The PDK used here is ASAP7 with modified .lib files: the timing, capacitance and power values were changed, while the .lef, .gds and wire RC files are unchanged. All results below are for the modified .lib, and differ from what the original PDK gives.

**src/rtl/adc_chan_sequencer_pkg.sv**
```systemverilog
// adc_chan_sequencer_pkg: shared state encoding and width helpers for the channel sequencer
package adc_chan_sequencer_pkg;
  localparam int ADC_WIDTH_DEF = 14;
  typedef enum logic [1:0] {
    SEQ_IDLE   = 2'd0,
    SEQ_SAMPLE = 2'd1,
    SEQ_DONE   = 2'd2
  } seq_state_e;
  function automatic int idx_w(input int n);
    return (n > 1) ? $clog2(n) : 1;
  endfunction
endpackage

```
**src/rtl/adc_chan_sequencer_mux.sv**
```systemverilog
// adc_chan_mux: combinational select of one channel's sample and strobe
module adc_chan_mux
  import adc_chan_sequencer_pkg::*;
#(
  parameter int ADC_WIDTH = ADC_WIDTH_DEF,
  parameter int NUM_CHAN  = 4
) (
  input  logic [NUM_CHAN*ADC_WIDTH-1:0] can_in,
  input  logic [NUM_CHAN-1:0]           can_valid,
  input  logic [idx_w(NUM_CHAN)-1:0]    sel,
  output logic [ADC_WIDTH-1:0]          sel_data,
  output logic                          sel_valid
);
  assign sel_data  = can_in[int'(sel)*ADC_WIDTH +: ADC_WIDTH];
  assign sel_valid = can_valid[sel];
endmodule

```
**src/rtl/adc_chan_sequencer.sv**
```systemverilog
// adc_chan_sequencer: scans active ADC channels in order, capturing a fixed sample count from each
module adc_chan_sequencer
  import adc_chan_sequencer_pkg::*;
#(
  parameter int ADC_WIDTH        = ADC_WIDTH_DEF,
  parameter int NUM_CHAN         = 4,
  parameter int SAMPLES_PER_CHAN = 80
) (
  input  logic                            CLK,
  input  logic                            RST_N,
  input  logic                            START,
  input  logic                            ABORT,
  input  logic                            CONT_MODE,
  input  logic [$clog2(NUM_CHAN+1)-1:0]   ACTIVE_CHAN,
  input  logic                            IN_BUF_EN,
  input  logic [NUM_CHAN*ADC_WIDTH-1:0]   CAN_IN,
  input  logic [NUM_CHAN-1:0]             CAN_VALID,
  output logic [NUM_CHAN-1:0]             IN_BUF_EN_CAN,
  output logic [ADC_WIDTH-1:0]            DATA_OUT,
  output logic                            DATA_VALID,
  output logic [idx_w(NUM_CHAN)-1:0]      CHAN_ID,
  output logic                            LINE_DONE,
  output logic                            BUSY,
  output logic                            ERR_CFG
);
  localparam int AW = $clog2(NUM_CHAN+1);
  localparam int CW = idx_w(NUM_CHAN);
  localparam int SW = idx_w(SAMPLES_PER_CHAN);
  seq_state_e state_q, state_d;
  logic [CW-1:0] cur_q, cur_d, chan_q, chan_d;
  logic [SW-1:0] cnt_q, cnt_d;
  logic [AW-1:0] act_q, act_d;
  logic [ADC_WIDTH-1:0] data_q, data_d, sel_data;
  logic valid_q, valid_d, err_q, err_d, sel_valid, accept, cfg_ok;
  adc_chan_mux #(.ADC_WIDTH(ADC_WIDTH), .NUM_CHAN(NUM_CHAN)) u_mux (
    .can_in   (CAN_IN),
    .can_valid(CAN_VALID),
    .sel      (cur_q),
    .sel_data (sel_data),
    .sel_valid(sel_valid)
  );
  assign accept        = (state_q == SEQ_SAMPLE) && IN_BUF_EN && sel_valid;
  assign cfg_ok        = (ACTIVE_CHAN != '0) && (ACTIVE_CHAN <= AW'(NUM_CHAN));
  assign IN_BUF_EN_CAN = ((state_q == SEQ_SAMPLE) && IN_BUF_EN) ? NUM_CHAN'(1) << cur_q : '0;
  assign LINE_DONE     = state_q == SEQ_DONE;
  assign BUSY          = state_q != SEQ_IDLE;
  assign DATA_OUT      = data_q;
  assign DATA_VALID    = valid_q;
  assign CHAN_ID       = chan_q;
  assign ERR_CFG       = err_q;
  // next-state: abort wins, then per-state scan/start handling; pulses default low
  always_comb begin
    state_d = state_q;
    cur_d   = cur_q;
    cnt_d   = cnt_q;
    act_d   = act_q;
    data_d  = data_q;
    chan_d  = chan_q;
    valid_d = 1'b0;
    err_d   = 1'b0;
    if (ABORT) begin
      state_d = SEQ_IDLE;
      cur_d   = '0;
      cnt_d   = '0;
    end else if (state_q == SEQ_IDLE) begin
      if (START && cfg_ok) begin
        state_d = SEQ_SAMPLE;
        act_d   = ACTIVE_CHAN;
        cur_d   = '0;
        cnt_d   = '0;
      end
      err_d = START && !cfg_ok;
    end else if (state_q == SEQ_SAMPLE) begin
      if (accept) begin
        data_d  = sel_data;
        chan_d  = cur_q;
        valid_d = 1'b1;
        if (int'(cnt_q) == SAMPLES_PER_CHAN - 1) begin
          cnt_d = '0;
          if (int'(cur_q) == int'(act_q) - 1) state_d = SEQ_DONE;
          else cur_d = cur_q + CW'(1);
        end else begin
          cnt_d = cnt_q + SW'(1);
        end
      end
    end else begin
      state_d = CONT_MODE ? SEQ_SAMPLE : SEQ_IDLE;
      cur_d   = '0;
      cnt_d   = '0;
    end
  end
  // state, counters and registered output stream
  always_ff @(posedge CLK or negedge RST_N) begin
    if (!RST_N) begin
      state_q <= SEQ_IDLE;
      cur_q   <= '0;
      cnt_q   <= '0;
      act_q   <= '0;
      data_q  <= '0;
      chan_q  <= '0;
      valid_q <= 1'b0;
      err_q   <= 1'b0;
    end else begin
      state_q <= state_d;
      cur_q   <= cur_d;
      cnt_q   <= cnt_d;
      act_q   <= act_d;
      data_q  <= data_d;
      chan_q  <= chan_d;
      valid_q <= valid_d;
      err_q   <= err_d;
    end
  end
endmodule

```
**config.mk**
```make
export PLATFORM = asap7
export DESIGN_NAME = adc_chan_sequencer
export DESIGN_NICKNAME = d
export VERILOG_FILES = /design/src/rtl/adc_chan_sequencer_pkg.sv /design/src/rtl/adc_chan_sequencer_mux.sv /design/src/rtl/adc_chan_sequencer.sv
export SDC_FILE = /design/constraint.sdc
export NUM_CORES = 1
export LEC_CHECK = 0
export BUFFER_PORTS_ARGS = -buffer_cell BUFx2_ASAP7_75t_R
export CELL_PAD_IN_SITES_DETAIL_PLACEMENT = 1
export CELL_PAD_IN_SITES_GLOBAL_PLACEMENT = 1
export CORE_MARGIN = 0.75
export CORE_UTILIZATION = 39
export CORNER = TC
export DETAILED_ROUTE_END_ITERATION = 8
export PLACE_DENSITY = 0.82
export SYNTH_ARGS = -nofsm -noshare
export SYNTH_HDL_FRONTEND = slang
export SYNTH_HIERARCHICAL = 1
export SYNTH_MINIMUM_KEEP_SIZE = 0
export SYNTH_SLANG_ARGS = --single-unit
export TC_NLDM_LIB_FILES = /design/modified/asap7sc7p5t_AO_RVT_TT_nldm_211120.lib /design/modified/asap7sc7p5t_INVBUF_RVT_TT_nldm_220122.lib /design/modified/asap7sc7p5t_OA_RVT_TT_nldm_211120.lib /design/modified/asap7sc7p5t_SIMPLE_RVT_TT_nldm_211120.lib /design/modified/asap7sc7p5t_SEQ_RVT_TT_nldm_220123.lib
```
**constraint.sdc**
```tcl
# times in ps, capacitances in fF
create_clock -name CLK -period 560 [get_ports CLK]
set_clock_uncertainty 10 [all_clocks]
set_input_delay 28 -clock CLK [delete_from_list [all_inputs] [get_ports CLK]]
set_output_delay 28 -clock CLK [all_outputs]
set_load 10 [all_outputs]
```
**asap7_excerpts/config.mk**
```make
# Some lines of asap7/config.mk
# A value set with ?= is a default, which the design's own settings replace.
export DONT_USE_CELLS          = *x1p*_ASAP7* *xp*_ASAP7*
export DONT_USE_CELLS          += SDF* ICG*
export IO_PLACER_H             ?= M4
export IO_PLACER_V             ?= M5
export PLACE_DENSITY ?= 0.60
export MIN_ROUTING_LAYER       ?= M2
export MIN_CLK_ROUTING_LAYER   ?= M4
export MAX_ROUTING_LAYER       ?= M7
```
**asap7_excerpts/tech.lef**
```lef
# Some lines of asap7/lef/asap7_tech_1x_201209.lef
LAYER M1
  TYPE ROUTING ;
  DIRECTION VERTICAL ;
  PITCH 0.036 ;
  WIDTH 0.018 ;
END M1
LAYER M2
  TYPE ROUTING ;
  DIRECTION HORIZONTAL ;
  WIDTH 0.018 ;
  PITCH 0.045 0.036 ;
END M2
LAYER M3
  TYPE ROUTING ;
  DIRECTION VERTICAL ;
  PITCH 0.036 ;
  WIDTH 0.018 ;
END M3
LAYER M4
  TYPE ROUTING ;
  DIRECTION HORIZONTAL ;
  PITCH 0.048 ;
  WIDTH 0.024 ;
END M4
LAYER M5
  TYPE ROUTING ;
  DIRECTION VERTICAL ;
  PITCH 0.048 ;
  WIDTH 0.024 ;
END M5
LAYER M6
  TYPE ROUTING ;
  DIRECTION HORIZONTAL ;
  PITCH 0.064 ;
  WIDTH 0.032 ;
END M6
LAYER M7
  TYPE ROUTING ;
  DIRECTION VERTICAL ;
  PITCH 0.064 ;
  WIDTH 0.032 ;
  TYPE ROUTING ;
  DIRECTION VERTICAL ;
END M7
# Some lines of asap7/lef/asap7sc7p5t_28_R_1x_220121a.lef
SITE asap7sc7p5t
  CLASS CORE ;
  SIZE 0.054 BY 0.270 ;
END asap7sc7p5t
```
**asap7_excerpts/setRC.tcl**
```tcl
# Some lines of asap7/setRC.tcl
# Resistance in kohm and capacitance in fF, per um of wire. Final timing uses extracted values instead.
set_layer_rc -layer M2 -resistance 4.62311E-02 -capacitance 1.84542E-01
set_layer_rc -layer M3 -resistance 3.63251E-02 -capacitance 1.53955E-01
set_layer_rc -layer M4 -resistance 2.03083E-02 -capacitance 1.89434E-01
set_layer_rc -layer M5 -resistance 1.93005E-02 -capacitance 1.71593E-01
set_layer_rc -layer M6 -resistance 1.18619E-02 -capacitance 1.76146E-01
set_layer_rc -layer M7 -resistance 1.25311E-02 -capacitance 1.47030E-01
set_wire_rc -signal -resistance 3.23151E-02 -capacitance 1.73323E-01
set_wire_rc -clock -resistance 5.13971E-02 -capacitance 1.44549E-01
```
**asap7_excerpts/modified/cells.lib**
```liberty
/* Modified .lib (not the original ASAP7 values) */
/* An excerpt, not the whole library; the values are the modified ones that the flow read. Cells:
   for some kinds of gate, the type with the most total area after synthesis of the first run. It
   also covers part of the worst setup path after layout of the first run. Delay tables are given
   for some arcs of that path, cut to the rows and columns near its slews and loads. Of an arc's
   conditions, only those that set its delay on the path are kept. Further tables are examples, with
   their first few index points only. Units and nominal conditions, the same in each file, are given
   once. Everything else is left out. */
/* /design/modified/asap7sc7p5t_AO_RVT_TT_nldm_211120.lib (modified) */
library (asap7sc7p5t_AO_RVT_TT_nldm_211120) {
  delay_model : table_lookup;
  capacitive_load_unit (1,ff);
  leakage_power_unit : "1pW";
  time_unit : "1ps";
  voltage_unit : "1V";
  input_threshold_pct_fall : 50;
  input_threshold_pct_rise : 50;
  nom_voltage : 0.7;
  output_threshold_pct_fall : 50;
  output_threshold_pct_rise : 50;
  slew_lower_threshold_pct_fall : 10;
  slew_lower_threshold_pct_rise : 10;
  slew_upper_threshold_pct_fall : 90;
  slew_upper_threshold_pct_rise : 90;
  lu_table_template (delay_template_7x7_x1) {
    variable_1 : input_net_transition;
    variable_2 : total_output_net_capacitance;
  }
  cell (AO21x1_ASAP7_75t_R) {
    area : 0.08748;
    leakage_power () {
      value : 100.706;
    }
    pin (Y) {
      direction : output;
      function : "(A1 * A2) + (B)";
      max_capacitance : 46.08;
      timing () {
        related_pin : "A1";
        timing_sense : positive_unate;
        timing_type : combinational;
        cell_rise (delay_template_7x7_x1) {
          index_1 ("5, 10, 20");
          index_2 ("0.72, 1.44, 2.88");
          values ( \
            "16.4919, 19.7289, 25.6107", \
            "17.5878, 20.8231, 26.6996", \
            "19.6007, 22.8395, 28.7279" \
          );
        }
      }
    }
    pin (A1) {
      direction : input;
      capacitance : 0.561585;
      rise_capacitance : 0.561585;
      fall_capacitance : 0.552954;
    }
    pin (A2) {
      direction : input;
      capacitance : 0.57572;
      rise_capacitance : 0.57572;
      fall_capacitance : 0.575306;
    }
    pin (B) {
      direction : input;
      capacitance : 0.576444;
      rise_capacitance : 0.570155;
      fall_capacitance : 0.576444;
    }
  }
}
/* /design/modified/asap7sc7p5t_INVBUF_RVT_TT_nldm_220122.lib (modified) */
library (asap7sc7p5t_INVBUF_RVT_TT_nldm_211120) {
  lu_table_template (delay_template_7x7_x1) {
    variable_1 : input_net_transition;
    variable_2 : total_output_net_capacitance;
  }
  cell (BUFx2_ASAP7_75t_R) {
    area : 0.0729;
    leakage_power () {
      value : 79.1271;
    }
    pin (Y) {
      direction : output;
      function : "A";
      max_capacitance : 92.16;
    }
    pin (A) {
      direction : input;
      capacitance : 0.432766;
      rise_capacitance : 0.432766;
      fall_capacitance : 0.432726;
    }
  }
  cell (BUFx3_ASAP7_75t_R) {
    area : 0.08748;
    pin (Y) {
      direction : output;
      function : "A";
      max_capacitance : 92.16;
      timing () {
        related_pin : "A";
        timing_sense : positive_unate;
        timing_type : combinational;
        cell_fall (delay_template_7x7_x1) {
          index_1 ("10, 20, 40");
          index_2 ("5.76, 11.52, 23.04");
          values ( \
            "18.9724, 24.177, 34.081", \
            "21.8188, 26.8914, 36.7862", \
            "26.846, 32.0699, 41.8715" \
          );
        }
      }
    }
    pin (A) {
      direction : input;
      capacitance : 0.509968;
      rise_capacitance : 0.509968;
      fall_capacitance : 0.509948;
    }
  }
  cell (INVx1_ASAP7_75t_R) {
    area : 0.04374;
    leakage_power () {
      value : 32.7416;
    }
    pin (Y) {
      direction : output;
      function : "!A";
      max_capacitance : 46.08;
      timing () {
        related_pin : "A";
        timing_sense : negative_unate;
        timing_type : combinational;
        cell_rise (delay_template_7x7_x1) {
          index_1 ("10, 20, 40");
          index_2 ("2.88, 5.76, 11.52, 23.04, 46.08");
          values ( \
            "13.1578, 21.8409, 39.0955, 73.5482, 142.52", \
            "16.0851, 24.6677, 41.8318, 76.3846, 145.275", \
            "21.4594, 30.371, 47.5099, 81.9265, 151.081" \
          );
        }
      }
    }
    pin (A) {
      direction : input;
      capacitance : 0.458747;
      rise_capacitance : 0.458747;
      fall_capacitance : 0.458539;
    }
  }
}
/* /design/modified/asap7sc7p5t_OA_RVT_TT_nldm_211120.lib (modified) */
library (asap7sc7p5t_OA_RVT_TT_nldm_211120) {
  lu_table_template (delay_template_7x7_x1) {
    variable_1 : input_net_transition;
    variable_2 : total_output_net_capacitance;
  }
  power_lut_template (power_template_7x7_x1) {
    variable_1 : input_transition_time;
    variable_2 : total_output_net_capacitance;
  }
  cell (OA211x2_ASAP7_75t_R) {
    area : 0.11664;
    leakage_power () {
      value : 129.926;
    }
    pin (Y) {
      direction : output;
      function : "(A1 * B * C) + (A2 * B * C)";
      max_capacitance : 92.16;
      internal_power () {
        related_pin : "C";
        when : "(!A1 * A2 * B)";
        rise_power (power_template_7x7_x1) {
          index_1 ("5, 10, 20");
          index_2 ("1.44, 2.88, 5.76");
          values ( \
            "0.189749, 0.195982, 0.203945", \
            "0.187762, 0.194135, 0.202645", \
            "0.186346, 0.19223, 0.200229" \
          );
        }
      }
    }
    pin (A1) {
      direction : input;
      capacitance : 0.351426;
      rise_capacitance : 0.347849;
      fall_capacitance : 0.351426;
    }
    pin (A2) {
      direction : input;
      capacitance : 0.372174;
      rise_capacitance : 0.371989;
      fall_capacitance : 0.372174;
    }
    pin (B) {
      direction : input;
      capacitance : 0.283545;
      rise_capacitance : 0.283545;
      fall_capacitance : 0.279035;
    }
    pin (C) {
      direction : input;
      capacitance : 0.291207;
      rise_capacitance : 0.291207;
      fall_capacitance : 0.285016;
    }
  }
  cell (OA21x2_ASAP7_75t_R) {
    area : 0.10206;
    pin (Y) {
      direction : output;
      function : "(A1 * B) + (A2 * B)";
      max_capacitance : 92.16;
      timing () {
        related_pin : "B";
        timing_sense : positive_unate;
        timing_type : combinational;
        when : "(A1 * !A2)";
        cell_rise (delay_template_7x7_x1) {
          index_1 ("20, 40");
          index_2 ("1.44, 2.88");
          values ( \
            "20.6906, 23.7", \
            "24.0221, 27.0681" \
          );
        }
      }
    }
    pin (A1) {
      direction : input;
      capacitance : 0.399372;
      rise_capacitance : 0.393944;
      fall_capacitance : 0.399372;
    }
    pin (A2) {
      direction : input;
      capacitance : 0.421122;
      rise_capacitance : 0.420425;
      fall_capacitance : 0.421122;
    }
    pin (B) {
      direction : input;
      capacitance : 0.412311;
      rise_capacitance : 0.412311;
      fall_capacitance : 0.40688;
    }
  }
}
/* /design/modified/asap7sc7p5t_SIMPLE_RVT_TT_nldm_211120.lib (modified) */
library (asap7sc7p5t_SIMPLE_RVT_TT_nldm_211120) {
  lu_table_template (delay_template_7x7_x1) {
    variable_1 : input_net_transition;
    variable_2 : total_output_net_capacitance;
  }
  power_lut_template (power_template_7x7_x1) {
    variable_1 : input_transition_time;
    variable_2 : total_output_net_capacitance;
  }
  cell (AND2x2_ASAP7_75t_R) {
    area : 0.08748;
    leakage_power () {
      value : 130.314;
    }
    pin (Y) {
      direction : output;
      function : "(A * B)";
      max_capacitance : 92.16;
      timing () {
        related_pin : "A";
        timing_sense : positive_unate;
        timing_type : combinational;
        cell_rise (delay_template_7x7_x1) {
          index_1 ("5, 10");
          index_2 ("1.44, 2.88, 5.76");
          values ( \
            "20.014, 23.7046, 30.1166", \
            "21.2616, 24.941, 31.3777" \
          );
        }
      }
    }
    pin (A) {
      direction : input;
      capacitance : 0.502659;
      rise_capacitance : 0.502659;
      fall_capacitance : 0.488907;
    }
    pin (B) {
      direction : input;
      capacitance : 0.547375;
      rise_capacitance : 0.547066;
      fall_capacitance : 0.547375;
    }
  }
  cell (NAND2x1_ASAP7_75t_R) {
    area : 0.08748;
    leakage_power () {
      value : 67.5143;
    }
    pin (Y) {
      direction : output;
      function : "(!A) + (!B)";
      max_capacitance : 46.08;
      timing () {
        related_pin : "B";
        timing_sense : negative_unate;
        timing_type : combinational;
        cell_rise (delay_template_7x7_x1) {
          index_1 ("20, 40, 80");
          index_2 ("0.72, 1.44");
          values ( \
            "15.7039, 19.8003", \
            "20.9756, 26.5645", \
            "28.5002, 36.2219" \
          );
        }
      }
      internal_power () {
        related_pin : "B";
        rise_power (power_template_7x7_x1) {
          index_1 ("5, 10, 20");
          index_2 ("0.72, 1.44");
          values ( \
            "0.197773, 0.20564", \
            "0.189992, 0.196156", \
            "0.182295, 0.186985" \
          );
        }
      }
    }
    pin (A) {
      direction : input;
      capacitance : 1.0694;
      rise_capacitance : 1.0694;
      fall_capacitance : 1.03029;
    }
    pin (B) {
      direction : input;
      capacitance : 1.06956;
      rise_capacitance : 1.06795;
      fall_capacitance : 1.06956;
    }
  }
  cell (NOR2x2_ASAP7_75t_R) {
    area : 0.1458;
    leakage_power () {
      value : 173.974;
    }
    pin (Y) {
      direction : output;
      function : "(!A * !B)";
      max_capacitance : 92.16;
      timing () {
        related_pin : "A";
        timing_sense : negative_unate;
        timing_type : combinational;
        cell_rise (delay_template_7x7_x1) {
          index_1 ("10, 20");
          index_2 ("1.44, 2.88");
          values ( \
            "10.8226, 13.7028", \
            "13.1762, 16.3932" \
          );
        }
      }
    }
    pin (A) {
      direction : input;
      capacitance : 1.93079;
      rise_capacitance : 1.86264;
      fall_capacitance : 1.93079;
    }
    pin (B) {
      direction : input;
      capacitance : 2.05083;
      rise_capacitance : 2.05083;
      fall_capacitance : 2.04352;
    }
  }
  cell (OR3x1_ASAP7_75t_R) {
    area : 0.08748;
    leakage_power () {
      value : 97.7986;
    }
    pin (Y) {
      direction : output;
      function : "(A) + (B) + (C)";
      max_capacitance : 46.08;
    }
    pin (A) {
      direction : input;
      capacitance : 0.473207;
      rise_capacitance : 0.473207;
      fall_capacitance : 0.47153;
    }
    pin (B) {
      direction : input;
      capacitance : 0.44245;
      rise_capacitance : 0.433394;
      fall_capacitance : 0.44245;
    }
    pin (C) {
      direction : input;
      capacitance : 0.442678;
      rise_capacitance : 0.432778;
      fall_capacitance : 0.442678;
    }
  }
  cell (OR4x1_ASAP7_75t_R) {
    area : 0.10206;
    pin (Y) {
      direction : output;
      function : "(A) + (B) + (C) + (D)";
      max_capacitance : 46.08;
      timing () {
        related_pin : "D";
        timing_sense : positive_unate;
        timing_type : combinational;
        cell_fall (delay_template_7x7_x1) {
          index_1 ("5, 10, 20");
          index_2 ("0.72, 1.44");
          values ( \
            "50.6101, 56.2278", \
            "52.0047, 57.6051", \
            "54.5776, 60.2068" \
          );
        }
      }
    }
    pin (A) {
      direction : input;
      capacitance : 0.47694;
      rise_capacitance : 0.47694;
      fall_capacitance : 0.473998;
    }
    pin (B) {
      direction : input;
      capacitance : 0.441484;
      rise_capacitance : 0.432859;
      fall_capacitance : 0.441484;
    }
    pin (C) {
      direction : input;
      capacitance : 0.438222;
      rise_capacitance : 0.429623;
      fall_capacitance : 0.438222;
    }
    pin (D) {
      direction : input;
      capacitance : 0.453786;
      rise_capacitance : 0.443834;
      fall_capacitance : 0.453786;
    }
  }
  cell (TIEHIx1_ASAP7_75t_R) {
    area : 0.04374;
    leakage_power () {
      value : 0.552405;
    }
    pin (H) {
      direction : output;
      function : "1";
    }
  }
}
/* /design/modified/asap7sc7p5t_SEQ_RVT_TT_nldm_220123.lib (modified) */
library (asap7sc7p5t_SEQ_RVT_TT_nldm_220123) {
  lu_table_template (delay_template_7x7) {
    variable_1 : input_net_transition;
    variable_2 : total_output_net_capacitance;
  }
  power_lut_template (passive_power_template_7x1) {
    variable_1 : input_transition_time;
  }
  cell (DFFASRHQNx1_ASAP7_75t_R) {
    area : 0.37908;
    leakage_power () {
      value : 265.471;
    }
    pin (QN) {
      direction : output;
      function : "IQN";
      max_capacitance : 46.08;
      timing () {
        related_pin : "CLK";
        timing_sense : non_unate;
        timing_type : rising_edge;
        cell_fall (delay_template_7x7) {
          index_1 ("20, 40");
          index_2 ("0.72, 1.44, 2.88");
          values ( \
            "82.0608, 90.4002, 103.398", \
            "90.1518, 98.5011, 111.503" \
          );
        }
      }
    }
    pin (CLK) {
      direction : input;
      capacitance : 0.453641;
      rise_capacitance : 0.453641;
      fall_capacitance : 0.451874;
      internal_power () {
        when : "(!D * !RESETN * !SETN * !QN)";
        rise_power (passive_power_template_7x1) {
          index_1 ("5, 10");
          values ( \
            "0.408531, 0.404085" \
          );
        }
      }
    }
    pin (D) {
      direction : input;
      capacitance : 0.550445;
      rise_capacitance : 0.550445;
      fall_capacitance : 0.54758;
    }
    pin (RESETN) {
      direction : input;
      capacitance : 0.724994;
      rise_capacitance : 0.724994;
      fall_capacitance : 0.722578;
    }
    pin (SETN) {
      direction : input;
      capacitance : 1.05786;
      rise_capacitance : 1.0557;
      fall_capacitance : 1.05786;
    }
    ff (IQN,IQNN) {
      clear : "!SETN";
      clocked_on : "CLK";
      next_state : "!D";
      preset : "!RESETN";
    }
  }
}
```
Results with the modified .lib:
# Word-level counts from Yosys, hierarchy flattened
# Index checks and enable logic that the tools add are counted.
# Widths: inputs -> output; s select.
[op_classes]
addsub = 3
multipliers = 1
magnitude_cmp = 2
n_eq_ne = 9
n_shift = 2
n_mux = 30
n_bitwise = 2
n_reduce_logical = 14
[op_table]
columns = ["operator", "count"]
rows = [
  ["$shiftx 56x32->14", 1],
  ["$mux 7", 6],
  ["$mux 2", 14],
  ["$reduce_and 4->1", 3],
  ["$mux 1", 8],
  ["$ne 4x2->1 const B", 2],
  ["$add 7x1->7 const B", 1],
  ["$eq 7x7->1 const B", 1],
  ["$logic_and 1x1->1", 5],
  ["$mul 2x3->5 const B", 1],
  ["$eq 3x4->1", 1],
  ["$mux 4", 1],
  ["$ne 4x3->1 const B", 1],
  ["$ne 4x4->1 const B", 1],
  ["$shl 1x2->4 const A", 1],
  ["$sub 3x1->4 const B", 1],
  ["$le 3x3->1 const B", 1],
  ["$lt 2x3->1 const B", 1],
  ["$ne 3x2->1 const B", 1],
  ["$reduce_and 3->1", 1],
  ["$reduce_bool 3->1", 1],
  ["$add 2x1->2 const B", 1],
  ["$bmux 1 s2", 1],
  ["$eq 2x1->1 const B", 1],
  ["6 further kinds", 7],
]
[word_totals]
register_bits = 32
inputBits = 69
out_inout_bits = 24
word_cells = 71

# Depth between registers and ports, before layout
# Gate-level depths: netlist of the first run.
[logic_depth]
depth_word = 8
mapped_depth = 16
depth_no_buf = 10

# Cells and area by module
# Netlist of the first run, hierarchy kept.
[by_module_without_submodules]
columns = ["mod", "n_inst", "cells_each", "area_each_um2", "seq_area_each_um2"]
rows = [
  ["adc_chan_sequencer", 1, 192, 25.355, 12.131],
  ["adc_chan_mux", 1, 115, 10.964, 0.000],
]

# Worst setup path before layout of the first run
# No wires, ideal clock.
[synth_path]
path_kind = "flip-flop to flip-flop"
start = "reg cur_q[1]"
end = "reg data_q[0] (netlist: DATA_OUT[0])"
setup_time_ps = 28.2
arrival_ps = 374.4
required_time_ps = 521.8
path_slack_ps = 147.5
stages_incl_launch_ff = 16
path_buffers = 6
synth_period_minus_slack_ps = 412.5
cell_sequence = "DFFASRHQNx1 -> BUFx2 -> INVx1 -> BUFx6f -> BUFx12f -> NAND2x1 -> OA211x2 -> NOR2x2 -> NAND2x1 -> OR4x1 -> BUFx2 -> INVx1 -> BUFx2 -> BUFx2 -> AND2x2 -> AO21x1"
[synth_between]
elab_chain_cells = 4
elab_cells_between_ends = 6
cone_classes = "mul (1); shift (1); mux (2); reduce/logical (2)"
[synth_rtl]
columns = ["element", "line", "text"]
rows = [
  ["start, declared", "adc_chan_sequencer.sv:30", "logic [CW-1:0] cur_q, cur_d, chan_q, chan_d;"],
  ["start signal, assigned", "adc_chan_sequencer.sv:105", "cur_q <= cur_d;"],
  ["$bmux 1 s2", "adc_chan_sequencer_mux.sv:15", "assign sel_valid = can_valid[sel];"],
  ["$mux 1 (not written as such)", "adc_chan_sequencer_mux.sv:15", ""],
  ["via sel_valid", "adc_chan_sequencer.sv:34", "logic valid_q, valid_d, err_q, err_d, sel_valid, accept, cfg_ok;"],
  ["$logic_and 1x1->1", "adc_chan_sequencer.sv:42", "assign accept = (state_q == SEQ_SAMPLE) && IN_BUF_EN && sel_valid;"],
  ["$reduce_and 4->1 (no line)", "-", ""],
  ["end signal, assigned", "adc_chan_sequencer.sv:108", "data_q <= data_d;"],
  ["end, declared", "adc_chan_sequencer.sv:33", "logic [ADC_WIDTH-1:0] data_q, data_d, sel_data;"],
]
# The timed path passes the listed nets, and every way through them passes these cells. The select of a mux whose other input is x is not followed.
# A chain may end at the register's enable or synchronous reset.

# Worst setup path after layout of the first run
[layout_path]
start = "reg cur_q[0]"
end = "reg cnt_q[0]"
[layout_between]
elab_chain_cells = 5
[layout_rtl]
columns = ["element", "line", "text"]
rows = [
  ["$bmux 1 s2", "adc_chan_sequencer_mux.sv:15", ""],
  ["$mux 1 (not written as such)", "adc_chan_sequencer_mux.sv:15", ""],
  ["via sel_valid", "adc_chan_sequencer.sv:34", ""],
  ["$logic_and 1x1->1", "adc_chan_sequencer.sv:42", ""],
  ["$ne 4x3->1 (no line)", "-", ""],
  ["$reduce_and 2->1 (no line)", "-", ""],
  ["end signal, assigned", "adc_chan_sequencer.sv:106", "cnt_q <= cnt_d;"],
  ["end, declared", "adc_chan_sequencer.sv:31", "logic [SW-1:0] cnt_q, cnt_d;"],
]
# The timed path passes the listed nets, and every way through them passes these cells. The select of a mux whose other input is x is not followed.

# Use of the excerpt's cells after synthesis of the first run
[synth_cell_usage]
columns = ["cell_type", "count", "area_um2"]
rows = [
  ["DFFASRHQNx1", 32, 12.131],
  ["NAND2x1", 42, 3.674],
  ["OA211x2", 31, 3.616],
  ["INVx1", 62, 2.712],
  ["NOR2x2", 15, 2.187],
  ["AO21x1", 22, 1.925],
  ["AND2x2", 18, 1.575],
  ["BUFx2", 19, 1.385],
  ["OA21x2", 11, 1.123],
  ["OR3x1", 9, 0.787],
  ["OR4x1", 4, 0.408],
  ["BUFx3", 1, 0.087],
  ["TIEHIx1", 1, 0.044],
  ["types not in the excerpt (14)", 40, 4.666],
  ["total", 307, 36.319],
]

# Worst setup path after layout of the first run, arc by arc
# Loads are pin plus wire capacitance. Wire resistance can move a delay away from a plain table lookup.
[layout_path_start]
path_kind = "flip-flop to flip-flop"
launch_clock_arrival_ps = 39.2
[layout_arcs]
columns = ["cell_type", "pins", "edges", "wire_delay_in_ps", "input_transition_ps", "load_fF", "cell_delay_ps", "t_out_ps"]
rows = [
  ["DFFASRHQNx1", "CLK -> QN", "rise -> fall", 0.0, 25.8, 0.56, 82.6, 121.8],
  ["BUFx3", "A -> Y", "fall -> fall", 0.0, 27.7, 7.00, 24.6, 146.5],
  ["INVx1", "A -> Y", "fall -> rise", 0.2, 16.6, 10.69, 37.5, 184.3],
  ["INVx1", "A -> Y", "rise -> fall", 1.8, 77.3, 7.22, 38.8, 224.9],
  ["OA211x2", "C -> Y", "fall -> fall", 0.2, 49.8, 2.07, 45.1, 270.2],
  ["NOR2x2", "A -> Y", "fall -> rise", 0.2, 14.8, 1.13, 11.3, 281.7],
  ["NAND2x1", "B -> Y", "rise -> fall", 0.1, 11.6, 1.16, 11.6, 293.4],
  ["OR4x1", "D -> Y", "fall -> fall", 0.0, 13.5, 0.55, 51.6, 345.0],
  ["BUFx3", "A -> Y", "fall -> fall", 0.0, 18.6, 11.60, 25.9, 370.9],
  ["INVx1", "A -> Y", "fall -> rise", 1.1, 25.6, 15.09, 52.9, 425.0],
  ["NAND2x1", "A -> Y", "rise -> fall", 2.3, 108.6, 3.92, 40.1, 467.3],
  ["NAND2x1", "B -> Y", "fall -> rise", 0.6, 50.1, 0.48, 20.9, 488.8],
  ["OA21x2", "B -> Y", "rise -> rise", 0.0, 29.3, 0.62, 20.5, 509.4],
]
[layout_path_end]
arrival_ps = 509.4
required_time_ps = 567.8
path_slack_ps = 58.4

Results with the modified .lib:
==> implementation parameters, run 1 <==
Parameter                              Value

Run status
  Status    finished clean

Routing
  Initial drt markers    just over 60
  M3 layer wire length in the routed design    just over 400 um
  Total number of vias    between 2000 and 3000
  DRT Pass-1 Iters    2
  Wire length reported by the detailed router    approximately 810 um
  Average vias per placed instance    5.92
  DR WL/cell    1.64 um
  ANT nets after route    0
  Detailed-routing wirelength on M2    between 300 and 400 um
  DRC errors left    0
  Sum of M4 wire segment lengths after detailed routing    roughly 67 um

Floorplanning
  Standard-cell row count    35
  Core ar.    a little over 90 um2
  Die Ht    approximately 11 um
  Horizontal extent of the die    around 11 um
  Number of primary I/O pins    93
  Starting utilization of the core area    between 30% and 40%
  Overall die area    124 um2

Finish
  Area used by sequential logic in the layout    between 10 and 15 um2
  Filler Cells Inserted    roughly 710
  Post-layout util    between 50 and 60%
  Antenna fix cells    0
  Area of combinational cells with multiple inputs    19.0 um2
  Layout Area Growth over Synthesis    25.8%
  Layout cell share with drive strength beyond 1    44.2%
  Final Net Count    slightly below 500

Worst setup path
  Start of the worst register-to-register path    cur_q[0]$_DFFE_PN0P_
  Buffers and inverters on the worst path    5
  Depth of the critical timing path with buffers and inverters included    12
  Cell with the biggest individual delay on the critical path    DFFASRHQNx1_ASAP7_75t_R
  R2r worst-path depth    12
  CP Cell Sequence    BUFx3 > INVx1 > INVx1 > OA211x2 > NOR2x2 > NAND2x1 > OR4x1 > BUFx3 > INVx1 > NAND2x1 > NAND2x1 > OA21x2
  Critical path class    register to register
  Arrival time reported for the critical path endpoint    between 500 and 600 ps
  Critical Path Source Type    register
  Worst-path fanout max    20
  Start point of the critical path    cur_q[0]$_DFFE_PN0P_
  CP peak stage delay    about 83 ps
  Endpoint class of the critical path    register
  Kind of cell adding the most delay to the critical path    buffers and inverters
  Data required, critical path    between 500 and 600 ps

CTS
  Max Buffers Root-to-Sink    2
  H-tree depth reported by CTS    2
  Clock tree from TritonCTS    built
  Number of sinks handled by clock tree synthesis    32
  Clock edge transition at the registers on the reported setup and hold paths    26 ps
  Quantity of gates resized following cts    0
  Clock root buffer master    BUFx2_ASAP7_75t_R
  Clock insertion delay at the later pin of the skew report    a little under 40 ps
  Number of clock buffers inserted by TritonCTS    5

Logic synthesis
  Syn Inst Count    roughly 310
  Total number of yosys warnings    33
  Mean instance size in the synthesized netlist    approximately 0.12 um2
  Number of distinct library cells after synthesis    27
  Area of the mapped netlist    ~36 um2
  Number of flip-flops and latches in the synthesized netlist    32
  Sequential fraction of the synthesis area    between 30% and 40%

GRT
  Leftover overflow at the end of global routing    0
  Maximum number of pins on one net before global-route repair    57
  Global-route wire length before repair    around 1.3 mm
  Global Route Usage Sum    about 8.4%
  Via count of the first global-routing pass    approximately 3000

Place
  Number of input and output port buffers inserted    92
  Gpl congestion    0.554
  Dpl hpwl    about 650 um

STA
  Relative slew margins    between 60 and 70%
  Setup TNS    0 ps
  Setup repair after global routing missed its margin    false
  Measured slew at the worst slew-check pin    between 100 and 150 ps
  Final setup fails    0
  Final Hold Slack    ~4.5 ps
  Period utilisation layout    between 80% and 90%
  Fin crit period    502 ps
  Number of pins exceeding their max-slew limit in the final report    0
  F_max    1990 MHz
  Endpoints failing hold    0

Worst hold path
  Worst hold-check path type    input pin to asynchronous set/reset pin

Power
  Peak supply drop    ~3200 uV
  Total power draw    427 uW
  Total leakage power    26.5 nW
  Power density relative to cell area    ~9400 mW/mm2

Job
  Max-cap violations    0
[cells in the mapped netlist (all sizes together)]
master	n	share of area [%]
AO21	22	5.3
OA211	31	10
BUF	24	6.6
TIEHI	1	0.12
AO32	1	0.32
NOR2	25	8.4
OAI21	3	0.96
NOR3	1	0.44
NAND2	42	10
AND5	2	0.64
OR2	2	0.48
OR3	9	2.2
DFFASRHQN	32	33
AND4	2	0.56
OAI22	1	0.40
INV	62	7.5
AND3	9	2.2
OR4	4	1.1
AOI21	2	0.64
NAND3	1	0.44
AND2	18	4.3
OA21	11	3.1
AOI22	2	0.80
[worst min-delay path: cells and delay by family]
kind / cells / cell delay, ps
buffers and inverters: 4 / 81
[placed cells by master, fill, tap and decap left out, types with 9 or more instances in the layout]
cell type,synthesis,routed
DFFASRHQNx1_ASAP7_75t_R,32,32
AND3x1_ASAP7_75t_R,9,9
NOR2x1_ASAP7_75t_R,10,10
BUFx2_ASAP7_75t_R,19,105
NOR2x2_ASAP7_75t_R,15,15
NAND2x1_ASAP7_75t_R,42,42
AO21x1_ASAP7_75t_R,22,22
INVx1_ASAP7_75t_R,62,62
TIEHIx1_ASAP7_75t_R,1,32
OA21x2_ASAP7_75t_R,11,11
OA211x2_ASAP7_75t_R,31,31
OR3x1_ASAP7_75t_R,9,9
AND2x2_ASAP7_75t_R,18,18
[flip-flops by register name, indices dropped and copies added, names as in the netlist]
name	count
cur_q	2
DATA_VALID	1
act_q	3
CHAN_ID	2
cnt_q	7
ERR_CFG	1
DATA_OUT	14
state_q	2
[per-layer routing]
layer	part of all wire (%)	track usage, %	vias to the layer above
M5	4.3	2.72	0
M6	0	0	0
M3	50	17.8	170
M2	37	17.5	1523
M1	-	-	1182
M7	0	0	-
M4	8.3	2.62	55
[per-stage QoR]
step           cell area [um2]  setup slack (ps)  instances
2_1_floorplan             37.7               147        338
5_1_grt                   45.7              31.1        495
6_report                  45.7              58.4        495
3_3_place_gp              44.3              76.2        479
4_1_cts                   45.7              60.8        495
3_5_place_dp              44.3              66.5        479
[power breakdown]
| part | switching, mW | total (mW) | internal (mW) |
|---|---|---|---|
| clock network | 0.0236 | 0.0459 | 0.0223 |
| registers | 0.0103 | 0.151 | 0.141 |
| logic | 0.144 | 0.230 | 0.0864 |
| total | 0.178 | 0.427 | 0.250 |
[worst paths after layout]
check                      slack (ps)                       to
setup reg to reg                   58     cnt_q[0]$_DFFE_PN0P_
hold reg to reg                    69   CHAN_ID[1]$_DFFE_PN0P_
hold / removal                      5     cur_q[0]$_DFFE_PN0P_
setup / recovery                   58     cnt_q[0]$_DFFE_PN0P_
max in group asynchronous         498  DATA_OUT[8]$_DFFE_PN0P_
min in group CLK                    5     act_q[2]$_DFFE_PN0P_
[cells by family (layout without fill, tap and decap cells)]
group           Yosys count  after routing  synth area share (%)
compound gates           73             73                  21.5
buf+inv                  86            173                  14.1
flops                    32             32                  33.4
other cells               1             32                 0.120
simple gates            115            115                  30.9
[repair_timing]
item                      in CTS  in global routing
setup buffers                  0                  0
hold endpoints to repair      35                  0
hold buffers                   8                  0
[final cells by class]
cell class,instances,share of cell area (%)
inverter,62,5.97
tap,70,4.47
multi-input combinational,188,41.7
clock inverter,2,0.255
clock buffer,6,1.50
tie,32,3.06
timing repair buffer,103,16.5
sequential,32,26.6
(Power assumes the default switching activity.)
==> run 2, diff against run 1 <==
--- a/config.mk
+++ b/config.mk
@@ -13,6 +13,8 @@
 export CORNER = TC
 export DETAILED_ROUTE_END_ITERATION = 8
 export PLACE_DENSITY = 0.82
+export REMOVE_ABC_BUFFERS = 1
+export SETUP_SLACK_MARGIN = 10.0
 export SYNTH_ARGS = -nofsm -noshare
 export SYNTH_HDL_FRONTEND = slang
 export SYNTH_HIERARCHICAL = 1
Results with the modified .lib:
==> run 2 against run 1 <==
Compared with the run above:
- wire length decreased by 1.9%
- total power decreased by 3.3%
- sequential power about the same
- register-to-register slack improved by 3 ps
- cell area decreased by 0.77%
- global-route usage decreased by 0.27 points
- critical path type unchanged
- largest power group unchanged
- highest routed layer unchanged
==> implementation parameters, run 2 (synthesis results as in run 1) <==
Parameter                              Value

Run status
  Status    finished clean

Floorplanning
  Die Ht    between 10 and 15 um
  Number of primary I/O pins    93
  Standard-cell row count    35
  Horizontal extent of the die    11.2 um
  Core ar.    between 90 and 100 um2
  Starting utilization of the core area    between 30% and 40%
  Overall die area    roughly 120 um2

CTS
  Clock root buffer master    BUFx2_ASAP7_75t_R
  Clock insertion delay at the later pin of the skew report    about 38 ps
  Max Buffers Root-to-Sink    2
  Clock tree from TritonCTS    built
  Number of sinks handled by clock tree synthesis    32
  H-tree depth reported by CTS    2
  Clock edge transition at the registers on the reported setup and hold paths    23 ps
  Number of clock buffers inserted by TritonCTS    5

Routing
  Uppermost layer routed    M5
  Initial drt markers    between 50 and 60
  Total number of vias    about 2900
  DR WL/cell    1.61 um
  Wire length reported by the detailed router    about 800 um
  M3 layer wire length in the routed design    approximately 420 um
  ANT nets after route    0
  Detailed-routing wirelength on M2    271 um
  DRT Pass-1 Iters    3
  Average vias per placed instance    between 5 and 6
  Sum of M4 wire segment lengths after detailed routing    between 50 and 60 um
  DRC errors left    0

Worst setup path
  Depth of the critical timing path with buffers and inverters included    12
  Data required, critical path    565 ps
  Worst-path fanout max    20
  Kind of cell adding the most delay to the critical path    buffers and inverters
  Critical Path Source Type    register
  Cell with the biggest individual delay on the critical path    DFFASRHQNx1_ASAP7_75t_R
  Critical path class    register to register
  Arrival time reported for the critical path endpoint    about 500 ps
  Buffers and inverters on the worst path    5
  Endpoint class of the critical path    register
  CP peak stage delay    82 ps
  Start of the worst register-to-register path    cur_q[0]$_DFFE_PN0P_
  Start point of the critical path    cur_q[0]$_DFFE_PN0P_
  CP Cell Sequence    BUFx3 > INVx1 > INVx1 > OA211x2 > NOR2x2 > NAND2x1 > OR4x1 > BUFx3 > INVx1 > NAND2x1 > NAND2x1 > OA21x2
  R2r worst-path depth    12

STA
  Measured slew at the worst slew-check pin    110 ps
  Endpoints failing hold    0
  F_max    about 2000 MHz
  Setup repair after global routing missed its margin    false
  Number of pins exceeding their max-slew limit in the final report    0
  Fin crit period    between 400 and 500 ps
  Relative slew margins    65.7%
  Final Hold Slack    roughly 2.0 ps
  Period utilisation layout    roughly 90%
  Final setup fails    0

GRT
  Maximum number of pins on one net before global-route repair    just over 40
  Global-route wire length before repair    approximately 1.3 mm
  Global Route Usage Sum    under 10%
  Via count of the first global-routing pass    approximately 3100
  Leftover overflow at the end of global routing    0

Power
  Reported net switching power    between 150 and 200 uW
  Total leakage power    roughly 26 nW
  Sw frac    a little over two fifths
  Internal portion of total power    238 uW
  Share of power burned in combinational logic    roughly 56%
  Power density relative to cell area    9120 mW/mm2
  Part of the total power dissipated in sequential elements    ~37%
  Clock power frac    about 7.6%
  Total power draw    between 400 and 500 uW
  Peak supply drop    around 3200 uV

Worst hold path
  Number of instances on the worst hold path    3
  Worst hold-check path type    input pin to register
  Origin of the worst min-delay path    ACTIVE_CHAN[0]

Finish
  Leading cell types in the layout, fill and taps excluded    103 x BUFx2_ASAP7_75t_R, 63 x INVx1_ASAP7_75t_R, 42 x NAND2x1_ASAP7_75t_R
  Most common cell after layout, fill and taps aside    BUFx2_ASAP7_75t_R
  Max FFs per register    14
  Layout cell share with drive strength beyond 1    a little over two fifths
  Post-layout instance count excluding filler cells    between 400 and 500
  Layout Area Growth over Synthesis    24.8%
  Filler Cells Inserted    about 730
  Final Net Count    about 490
  Antenna fix cells    0

Place
  Gpl congestion    0.540
  Number of input and output port buffers inserted    92
  Dpl hpwl    ~660 um
  Cell Count Post-Placement    480

Job
  Max-cap violations    0
## run 2: path summary, 6_finish.rpt
check,to,slack (ps)
min in group asynchronous,DATA_OUT[4]$_DFFE_PN0P_,9
max in group asynchronous,DATA_OUT[6]$_DFFE_PN0P_,498
worst min-delay path,act_q[0]$_DFFE_PN0P_,2
worst min register to register,CHAN_ID[1]$_DFFE_PN0P_,70
worst max register to register,cnt_q[0]$_DFFE_PN0P_,61
worst max-delay path,cnt_q[0]$_DFFE_PN0P_,61
## run 2: layout make-up
class | instances | area [um2] | share of cell area, %
clock inverter | 3 | 0.146 | 0.322
tie | 32 | 1.40 | 3.09
multi-input combinational | 188 | 19.0 | 42.0
inverter | 62 | 2.73 | 6.01
sequential | 32 | 12.1 | 26.8
clock buffer | 5 | 0.365 | 0.804
tap | 70 | 2.04 | 4.50
timing repair buffer | 102 | 7.49 | 16.5
## run 2: through the flow
step / cell area (um2) / utilization (%) / setup TNS, ps / worst slack (ps)
after floorplan: 35.3 / - / -891 / -63.8
after global placement: 44.4 / 48.9 / 0 / 71.4
after detailed placement: 44.4 / 48.9 / 0 / 64.1
after CTS: 45.3 / 49.8 / 0 / 59.9
after global routing: 45.3 / 49.9 / 0 / 38.4
final: 45.3 / 49.9 / 0 / 61.2
## run 2: repair_timing
action | 4_1_cts | 5_1_grt
gates resized for setup | 0 | 0
hold buffers | 5 | 1
hold endpoints to repair | 35 | 1
setup buffers | 0 | 0
setup endpoints to repair | 0 | 0
## run 2: power by group through the flow
stage | logic, mW | registers (mW) | clock network (mW)
2_1_floorplan | 0.183 | 0.154 | 0
3_3_place_gp | 0.229 | 0.154 | 0
4_1_cts | 0.232 | 0.152 | 0.0321
3_5_place_dp | 0.231 | 0.154 | 0
5_1_grt | 0.239 | 0.153 | 0.0342
6_report | 0.230 | 0.152 | 0.0315
## run 2: per-layer routing
layer  global-route usage, %  vias to the layer above
M5                      2.99                        0
M2                      15.1                     1546
M7                         0                        -
M6                         0                        0
M3                      18.3                      151
M1                         -                     1180
M4                      2.71                       63
## run 2: tightest hold or removal path, cell delays in order
cell and delay [ps]:
BUFx2_ASAP7_75t_R 12, BUFx2_ASAP7_75t_R 16, OA21x2_ASAP7_75t_R 19
